**src/rtl/lsu_pkg.sv**
```systemverilog
// Shared definitions for the load/store unit: FSM state encoding, access-size
// strobes, default memory timeout, and the request legality check used when
// a request is accepted.
package lsu_pkg;

  typedef enum logic [1:0] {
    IDLE   = 2'd0,
    ACCESS = 2'd1,
    DONE   = 2'd2,
    ERR    = 2'd3
  } lsu_state_t;

  // Right-aligned strobe patterns coming from the decoder
  localparam logic [3:0] BE_BYTE = 4'b0001;
  localparam logic [3:0] BE_HALF = 4'b0011;
  localparam logic [3:0] BE_WORD = 4'b1111;

  localparam int TIMEOUT_DEFAULT = 15;

  // A request is legal when the size is one of the three encodings and the
  // address is naturally aligned for that size.
  function automatic logic req_legal(input logic [3:0] be, input logic [1:0] off);
    logic ok;
    case (be)
      BE_BYTE: ok = 1'b1;
      BE_HALF: ok = ~off[0];
      BE_WORD: ok = (off == 2'b00);
      default: ok = 1'b0;
    endcase
    return ok;
  endfunction

endpackage

```
**src/rtl/lsu_load_extend.sv**
```systemverilog
// Load data alignment and sign/zero extension of a memory read word.
// Latency: purely combinational. Backpressure: none, no handshake.
// Ports: rdata (read word), offset (addr[1:0]), byte_en (size), sign_ext -> data.
module load_extend
  import lsu_pkg::*;
(
  input  logic [31:0] rdata,
  input  logic [1:0]  offset,
  input  logic [3:0]  byte_en,
  input  logic        sign_ext,
  output logic [31:0] data
);

  logic [31:0] shifted;

  assign shifted = rdata >> {offset, 3'b000};

  always_comb begin
    data = shifted;
    case (byte_en)
      BE_BYTE: data = {{24{sign_ext & shifted[7]}}, shifted[7:0]};
      BE_HALF: data = {{16{sign_ext & shifted[15]}}, shifted[15:0]};
      default: data = shifted;
    endcase
  end

endmodule

```
**src/rtl/lsu_ctrl.sv**
```systemverilog
// Load/store controller: accepts one execute-stage request, drives a single
//   word-aligned memory access, returns aligned/extended load data.
// Latency: accept N, mem_req N+1.., ready at N+1 gives rd_valid at N+2.
// Backpressure: stall held while a request is pending, in flight, or faulting;
//   memory stretches ACCESS via mem_ready_i up to TIMEOUT_CYC cycles.
// Ports: execute request (req_valid_i, mem_wr_en_i, byte_en_i, signed_i,
//   addr_i, wr_data_i); memory (mem_req_o, mem_we_o, mem_addr_o, mem_wstrb_o,
//   mem_wdata_o, mem_ready_i, mem_rdata_i); pipeline (stall_o, rd_data_o,
//   rd_valid_o, err_o).
module lsu_ctrl
  import lsu_pkg::*;
#(
  parameter int TIMEOUT_CYC = TIMEOUT_DEFAULT
) (
  input  logic        clk,
  input  logic        rst_n,
  input  logic        req_valid_i,
  input  logic        mem_wr_en_i,
  input  logic [3:0]  byte_en_i,
  input  logic        signed_i,
  input  logic [31:0] addr_i,
  input  logic [31:0] wr_data_i,
  output logic        mem_req_o,
  output logic        mem_we_o,
  output logic [31:0] mem_addr_o,
  output logic [3:0]  mem_wstrb_o,
  output logic [31:0] mem_wdata_o,
  input  logic        mem_ready_i,
  input  logic [31:0] mem_rdata_i,
  output logic        stall_o,
  output logic [31:0] rd_data_o,
  output logic        rd_valid_o,
  output logic        err_o
);

  localparam int CNT_W = $clog2(TIMEOUT_CYC + 1);
  localparam logic [CNT_W-1:0] CNT_LAST = CNT_W'(TIMEOUT_CYC - 1);

  lsu_state_t       state_q, state_d;
  logic [CNT_W-1:0] cnt_q, cnt_d;

  logic [31:0] addr_q;
  logic [31:0] wdata_q;
  logic [3:0]  be_q;
  logic        sign_q;
  logic        we_q;
  logic [31:0] rd_data_q;

  logic        accept;
  logic        capture;
  logic [31:0] ext_data;

  load_extend u_load_extend (
    .rdata    (mem_rdata_i),
    .offset   (addr_q[1:0]),
    .byte_en  (be_q),
    .sign_ext (sign_q),
    .data     (ext_data)
  );

  // Next-state and per-state outputs
  always_comb begin
    state_d     = state_q;
    cnt_d       = cnt_q;
    accept      = 1'b0;
    capture     = 1'b0;
    mem_req_o   = 1'b0;
    mem_we_o    = 1'b0;
    mem_addr_o  = 32'h0;
    mem_wstrb_o = 4'h0;
    mem_wdata_o = 32'h0;
    stall_o     = 1'b0;
    rd_valid_o  = 1'b0;
    err_o       = 1'b0;

    case (state_q)
      IDLE: begin
        cnt_d = '0;
        // Gated by rst_n so the stall also drops while reset is held with a
        // request still presented by the execute stage.
        stall_o = req_valid_i & rst_n;
        if (req_valid_i) begin
          if (req_legal(byte_en_i, addr_i[1:0])) begin
            accept  = 1'b1;
            state_d = ACCESS;
          end else begin
            state_d = ERR;
          end
        end
      end

      ACCESS: begin
        stall_o     = 1'b1;
        mem_req_o   = 1'b1;
        mem_we_o    = we_q;
        mem_addr_o  = {addr_q[31:2], 2'b00};
        mem_wstrb_o = we_q ? (be_q << addr_q[1:0]) : 4'h0;
        mem_wdata_o = wdata_q << {addr_q[1:0], 3'b000};
        if (mem_ready_i) begin
          capture = ~we_q;
          cnt_d   = '0;
          state_d = DONE;
        end else if (cnt_q == CNT_LAST) begin
          // This was the last permitted ACCESS cycle; give up on the memory.
          cnt_d   = '0;
          state_d = ERR;
        end else begin
          cnt_d = cnt_q + 1'b1;
        end
      end

      DONE: begin
        rd_valid_o = ~we_q;
        state_d    = IDLE;
      end

      ERR: begin
        stall_o = 1'b1;
        err_o   = 1'b1;
        state_d = IDLE;
      end

      default: state_d = IDLE;
    endcase
  end

  always_ff @(posedge clk or negedge rst_n) begin
    if (!rst_n) begin
      state_q <= IDLE;
      cnt_q   <= '0;
    end else begin
      state_q <= state_d;
      cnt_q   <= cnt_d;
    end
  end

  // Request fields are frozen at accept so memory sees stable values for the
  // whole ACCESS phase regardless of what the execute stage does.
  always_ff @(posedge clk or negedge rst_n) begin
    if (!rst_n) begin
      addr_q  <= 32'h0;
      wdata_q <= 32'h0;
      be_q    <= 4'h0;
      sign_q  <= 1'b0;
      we_q    <= 1'b0;
    end else if (accept) begin
      addr_q  <= addr_i;
      wdata_q <= wr_data_i;
      be_q    <= byte_en_i;
      sign_q  <= signed_i;
      we_q    <= mem_wr_en_i;
    end
  end

  // Load result register: only a completing load updates it, so stores and
  // faults leave the previous load value visible.
  always_ff @(posedge clk or negedge rst_n) begin
    if (!rst_n) begin
      rd_data_q <= 32'h0;
    end else if (capture) begin
      rd_data_q <= ext_data;
    end
  end

  assign rd_data_o = rd_data_q;

endmodule

```
**config.mk**
```make
export PLATFORM = ihp-sg13g2
export DESIGN_NAME = lsu_ctrl
export DESIGN_NICKNAME = d
export VERILOG_FILES = /design/src/rtl/lsu_pkg.sv /design/src/rtl/lsu_load_extend.sv /design/src/rtl/lsu_ctrl.sv
export SDC_FILE = /design/constraint.sdc
export NUM_CORES = 1
export LEC_CHECK = 0
export BUFFER_PORTS_ARGS = -buffer_cell sg13g2_buf_4
export CORE_MARGIN = 20
export CORE_UTILIZATION = 55
export CTS_CLUSTER_DIAMETER = 60
export DETAILED_ROUTE_END_ITERATION = 8
export PLACE_DENSITY = 0.88
export SLEW_MARGIN = 20
export SYNTH_ARGS = -nofsm -noshare
export SYNTH_HDL_FRONTEND = slang
export SYNTH_SLANG_ARGS = --single-unit
export TNS_END_PERCENT = 100
```
**constraint.sdc**
```tcl
create_clock -name clk -period 1.53 [get_ports clk]
set_input_delay 0.153 -clock clk [delete_from_list [all_inputs] [get_ports clk]]
set_output_delay 0.153 -clock clk [all_outputs]
set_load 0.005 [all_outputs]
```
# Word level (Yosys, flattened, before mapping)
# Index checks and enable logic that the tools add are counted.
[classes] n_addsub=1 n_mul=0 div_mod_pow=0 n_lt_le_gt_ge=0 eq_ne=11 n_shift=3 mux=26 n_bitwise=5 n_reduce_logical=6
[op_table] op="2-to-1 mux 32 bit" n=2
[op_table] op="one-hot mux 32 bit (2 select lines)" n=1
[op_table] op="<< shifter 32 x 5 -> 32 bit" n=1
[op_table] op="right shift 32 x 5 -> 32 bit" n=1
[op_table] op="2-to-1 mux 4 bit" n=4
[op_table] op="2-to-1 mux 1 bit" n=11
[op_table] op="== test 4 x 1 -> 1 bit, second input constant" n=2
[op_table] op="== test 4 x 2 -> 1 bit, second input constant" n=2
[op_table] op="== test 4 bit, second input constant" n=2
[op_table] op="2-to-1 mux 2 bit" n=4
[op_table] op="one-hot mux 4 bit (2 select lines)" n=1
[op_table] op="one-hot mux 2 bit (3 select lines)" n=1
[op_table] op="adder 4 x 1 -> 4 bit, second input constant" n=1
[op_table] op="== test 2 bit, second input constant" n=2
[op_table] op="logical NOT 2 bit" n=2
[op_table] op="OR reduction 2 bit" n=2
[op_table] op="<< shifter 4 x 2 -> 4 bit" n=1
[op_table] op="bitwise AND 1 bit" n=3
[op_table] op="inequality test 3 bit, second input constant" n=1
[op_table] op="one-hot mux 1 bit (3 select lines)" n=1
[op_table] op="== test 2 x 1 -> 1 bit, second input constant" n=1
[op_table] op="inequality test 2 bit, second input constant" n=1
[op_table] op="NOT 1 bit" n=2
[op_table] op="one-hot mux 1 bit (2 select lines)" n=1
[op_table] op="2 further kinds" n=2
[totals] reg_bits=108 latchBits=0 ramBits=0 rom_bits=0 inputBits=106 wordCells=60 mem_count=0

# Longest topological paths before layout
[logic_depth] ltp_word=7 mapped_depth=9

# Modules after synthesis
# Synthesis repeated with hierarchy kept, for this count alone.
[hier_totals] hier_cells=540 hier_area_um2=10814.9
[modules_own_cells] module="lsu_ctrl" instances=1 cells_each=421 area_per_inst_um2=9456.3 seq_area_each_um2=5290.8
[modules_own_cells] module="load_extend" instances=1 cells_each=119 area_per_inst_um2=1358.6 seq_area_each_um2=0.0

# Least setup slack after synthesis
# OpenSTA, ideal clock, no wires.
[synth_path] path_kind="input port to flip-flop" start="input port byte_en_i[2]" end="register addr_q[0]" arrival_ps=926 slack_ps=484 cell_stages=7 path_buffers=2 path_cell_list="nor2b_1 > a21oi_1 > nor3_2 > nand4_1 > buf_8 > buf_16 > mux2_1"
[synth_between] elab_chain_cells=7 word_cells_on_any_way=9
[synth_lines] item="start, declared" line_no="lsu_ctrl.sv:19" source="input logic [3:0] byte_en_i,"
[synth_lines] item="== test 4 bit, or another cell as far along" line_no="lsu_pkg.sv:24" source="case (be)"
[synth_lines] item="one-hot mux 1 bit (3 select lines) *" line_no="lsu_pkg.sv:24"
[synth_lines] item="2-to-1 mux 1 bit *" line_no="lsu_ctrl.sv:82" source="if (req_valid_i) begin"
[synth_lines] item="2-to-1 mux 1 bit *" line_no="lsu_ctrl.sv:76" source="case (state_q)"
[synth_lines] item="2-to-1 mux 1 bit *" line_no="lsu_ctrl.sv:83" source="if (req_legal(byte_en_i, addr_i[1:0])) begin"
[synth_lines] item="2-to-1 mux 1 bit *" line_no="lsu_ctrl.sv:82"
[synth_lines] item="2-to-1 mux 1 bit *" line_no="lsu_ctrl.sv:76"
[synth_lines] item="end signal, assigned" line_no="lsu_ctrl.sv:147" source="addr_q <= addr_i;"
[synth_lines] item="end, declared" line_no="lsu_ctrl.sv:42" source="logic [31:0] addr_q;"
# Every way passes the cells marked *; elsewhere a longest branch is shown, timed or not. The select of a mux whose other input is x is not followed.
# A chain may end at the register's enable or synchronous reset.

# Worst setup path in the final report
[layout_path] start="register addr_q[1]" end="output port mem_wdata_o[21]"
[layout_between] elab_chain_cells=2
[layout_lines] item="<< shifter 32 x 5 -> 32 bit" line_no="lsu_ctrl.sv:98" source="mem_wdata_o = wdata_q << {addr_q[1:0], 3'b000};"
[layout_lines] item="2-to-1 mux 32 bit" line_no="lsu_ctrl.sv:76"
[layout_lines] item="end, declared" line_no="lsu_ctrl.sv:27" source="output logic [31:0] mem_wdata_o,"
# Every way passes these cells.

==> impl_summary.md <==
Clock network
The number of buffers created by CTS is 17. The clock drives 108 sinks. The CTS tree is built.

CTS built an H-tree with a depth of 4. The root buffer selected by CTS is buf_4. At the later pin of the worst-skew pair, clock insertion delay measures 0.33 ns. After clock tree synthesis, the clock-pin slew on the worst setup and hold paths is 0.04 ns.

The worst-case clock buffer depth is 2.

Detailed routing
The first TritonRoute pass finished after 4 iterations. In this run the remaining antenna-violating nets after routing total 0. For this block, wires on Metal2 add up to 15.6 mm.

The number of DRC violations after detailed-routing iteration 0 is 439. In the routed design, unresolved DRC markers number 0. The total via count after detailed routing is 5530. The per-cell via count in the routed design is 6.39. The highest layer touched by signal routing is Metal5. Summed over all layers, the routed wires come to 30.1 mm. Dividing the detail-routed wire length by the instance count gives 34.7 um. Summed over all nets, wire length on Metal4 after detailed routing comes to 2.07 mm. The routed length on Metal3 is 12.3 mm.

Layout
Counting the fill cells in the layout gives 545. The fraction of final layout cells with drive strength greater than 1 is 0.310. The final layout contains 969 nets.

At the end of the flow the core is filled with cells to 0.812. The area growth from synthesis to layout is 40.7%. The number of antenna diodes in the final layout is 0.

Timing
Setup repair after global routing could not meet its margin everywhere. In this run the tightest slew margin relative to its limit is 0.820. The max-slew violation count is 0. Setup slack on the critical path of the routed design comes to -0.0497 ns. For the finished layout, the period the worst path requires is 1.58 ns.

The clock skew after layout is 0.00471 ns. The total count of hold-check failures in the final report was 0. Of the available clock period, the critical path in the final layout requires 1.03. Setup violations remaining at the end of the flow were counted as 6. The number of max-fanout violations in the final report came to 1. The maximum operating frequency is 633 MHz. The slew at the pin closest to its max-slew limit is 0.452 ns.

Power and ir drop
The analysis attributes to cell leakage a power of 389 nW. The worst ir drop on vdd is 16800 uV. In this run the power density over the cells is 832 nW/um^2.

Critical path
The cell family contributing the most delay on the critical path is buffers and inverters. The endpoint identified for the worst register-to-register timing path is rd_data_o[28]$_DFFE_PN0P_. The largest single stage delay on the critical path is 0.25 ns. The worst path arrival time is 1.43 ns. The worst setup path is launched from a register. The worst setup path is of the reg2out kind. STA puts the critical path data required time at 1.38 ns.

The number of logic stages on the critical path including buffering is 6. For the worst flop-to-flop path, the logic depth is 6. The slowest stage of the critical path is the dfrbpq_2 cell. Of all nets on the critical path, the largest fanout is 8. The startpoint identified for the worst register-to-register timing path is state_q[1]$_DFFE_PN0P_.

The setup check on the worst reg-to-reg path leaves a slack of 0.23 ns. By instance count, the cell type seen most on the critical path is buf_2. The number of buffers and inverters on the critical path is 3. The type of destination of the critical path is an output pin. Walking the worst path, the cells encountered are buf_2 > buf_2 > mux2_1 > a22oi_1 > nor2_1 > buf_4.

Floorplanning
The number of rows in the core area is 35. In this run the vertical extent of the chip is 178 um. The area of the die is 31800 um^2. The I/O pin count is 211. The floorplan step set the die width to 178 um. The initial core utilization is 0.577. The core region area is 18200 um^2. The design received a total of 0 well taps at floorplan.

Logic synthesis
The number of synthesized register bits is 108. Summed over all instances, the cell type with the most area after synthesis is dfrbpq_1. The average instance in the mapped netlist occupies 19.1 um^2. The number of different library cells used by synthesis comes to 32. After technology mapping, the gate count stands at 550. Of the post-synthesis cell area, the dominant cell type holds 0.503. After synthesis the cells add up to 10500 um^2. In the post-synthesis netlist, the biggest area contributors are dfrbpq_1, mux2_1, and2_1, buf_16, nor2_1. The count of yosys warnings during synthesis is 1. Of the synthesized area, sequential elements account for 0.503.

Global routing
The via count of the first global-routing pass is 5213. The first global-routing pass estimated 38.5 mm of wire. The number of antenna violations at the first check in global routing is 0. The overall track demand over capacity in global routing is 0.109.

The overflow left after global routing is 0. Entering global routing, the biggest net connects 17 pins.

Placed design
The post-place setup slack is 0.114 ns. The sum of net half-perimeters after detailed placement is 21.3 mm. The number of port buffers is 208. Routability-driven placement finished with a final weighted congestion of 0.604.

Run status
The checks that failed: fanout limit, setup timing. The run finished, with violations left.

Min path
The min-delay analysis places its worst path in the category in2reg. The worst min-delay path startpoint is wr_data_i[8]. The worst min-delay path endpoint is wdata_q[8]$_DFFE_PN0P_. The worst hold path passes through 2 cells.

Flow run
Max-cap violations in this run came to 0.
-- worst max path at each step --
stage | from | endpoint
after detailed placement | byte_en_i[2] | addr_q[5]$_DFFE_PN0P_
final | addr_q[1]$_DFFE_PN0P_ | mem_wdata_o[21]
after CTS | state_q[1]$_DFFE_PN0P_ | mem_wdata_o[26]
after global routing | addr_q[1]$_DFFE_PN0P_ | mem_wdata_o[22]
after floorplan | byte_en_i[2] | addr_q[0]$_DFFE_PN0P_
after global placement | byte_en_i[2] | addr_q[9]$_DFFE_PN0P_
-- flip-flops by register name (all words and copies together) (netlist names) --
name and flops:
we_q 1, sign_q 1, state_q 2, be_q 4, wdata_q 32, addr_q 32
rd_data_o 32, cnt_q 4
-- metrics by stage --
stage | power, W | std cells | area, um^2 | hold slack, ns | TNS [ns]
after global routing | 0.0128 | 865 | 14800 | -0.00821 | -0.883
final | 0.0123 | 865 | 14800 | 0.0162 | -0.143
after global placement | 0.0102 | 791 | 13400 | 0.279 | 0
after CTS | 0.0119 | 834 | 14200 | 0.000172 | 0
after detailed placement | 0.0104 | 791 | 13400 | 0.291 | 0
after floorplan | 0.00848 | 551 | 10500 | 0.250 | 0
-- metal layers --
layer	GRT usage	vias up
Metal5	0	-
Metal3	0.169	286
Metal4	0.00387	4
Metal1	-	2589
Metal2	0.277	2651
-- power breakdown --
group	switching, W	internal (W)
Clock	0.000690	0.000797
Sequential	0.000680	0.00559
Combinational	0.00206	0.00250
Total	0.00343	0.00889
-- layout by cell type, fill, tap and decap left out, drive strengths merged, types with 15 or more instances in the layout --
cell	count
dlygate4sd3	52
nand2	33
mux2	114
buf	298
dfrbpq	108
inv	29
nand3	19
nor3	15
a22oi	26
nor2	45
a21oi	28
and2	57
o21ai	17
-- synth_stat cells (all sizes together) --
master and number:
mux2 114, dfrbpq 108, and2 57, nor2 45, buf 40, nand2 33
a21oi 28, a22oi 26, inv 25, nand3 19, o21ai 17, nor3 15
nand2b 9, nor2b 4, nor4 3, xnor2 2, nand3b 1, nand4 1
or2 1, tielo 1, xor2 1
-- logic make-up (layout without fill, tap and decap cells) --
group / count (synthesis) / after routing / share of synthesized area
other: 1 / 2 / 0.000690
AND/OR/NAND/NOR: 188 / 188 / 0.154
flip-flops: 108 / 108 / 0.503
AO/OA/AOI/OAI: 71 / 71 / 0.0662
XOR/XNOR: 3 / 3 / 0.00414
buffers and inverters: 65 / 379 / 0.0757
multiplexers: 114 / 114 / 0.197
-- cell type report --
cell class / instances / area [um^2] / area share
multi-input combinational: 376 / 4470 / 0.302
clock inverter: 4 / 21.8 / 0.00147
tie: 2 / 14.5 / 0.000981
timing repair buffer: 333 / 4460 / 0.301
clock buffer: 17 / 392 / 0.0265
inverter: 25 / 156 / 0.0105
sequential: 108 / 5290 / 0.358
-- what timing repair did --
item                                    4_1_cts  5_1_grt
pin swaps                                     0        1
resized for setup                             6       15
setup buffers                                 0        1
hold buffers                                 22       30
hold endpoints to repair                     22       30
endpoints found under the setup margin       11       42
(Power assumes the default switching activity.)
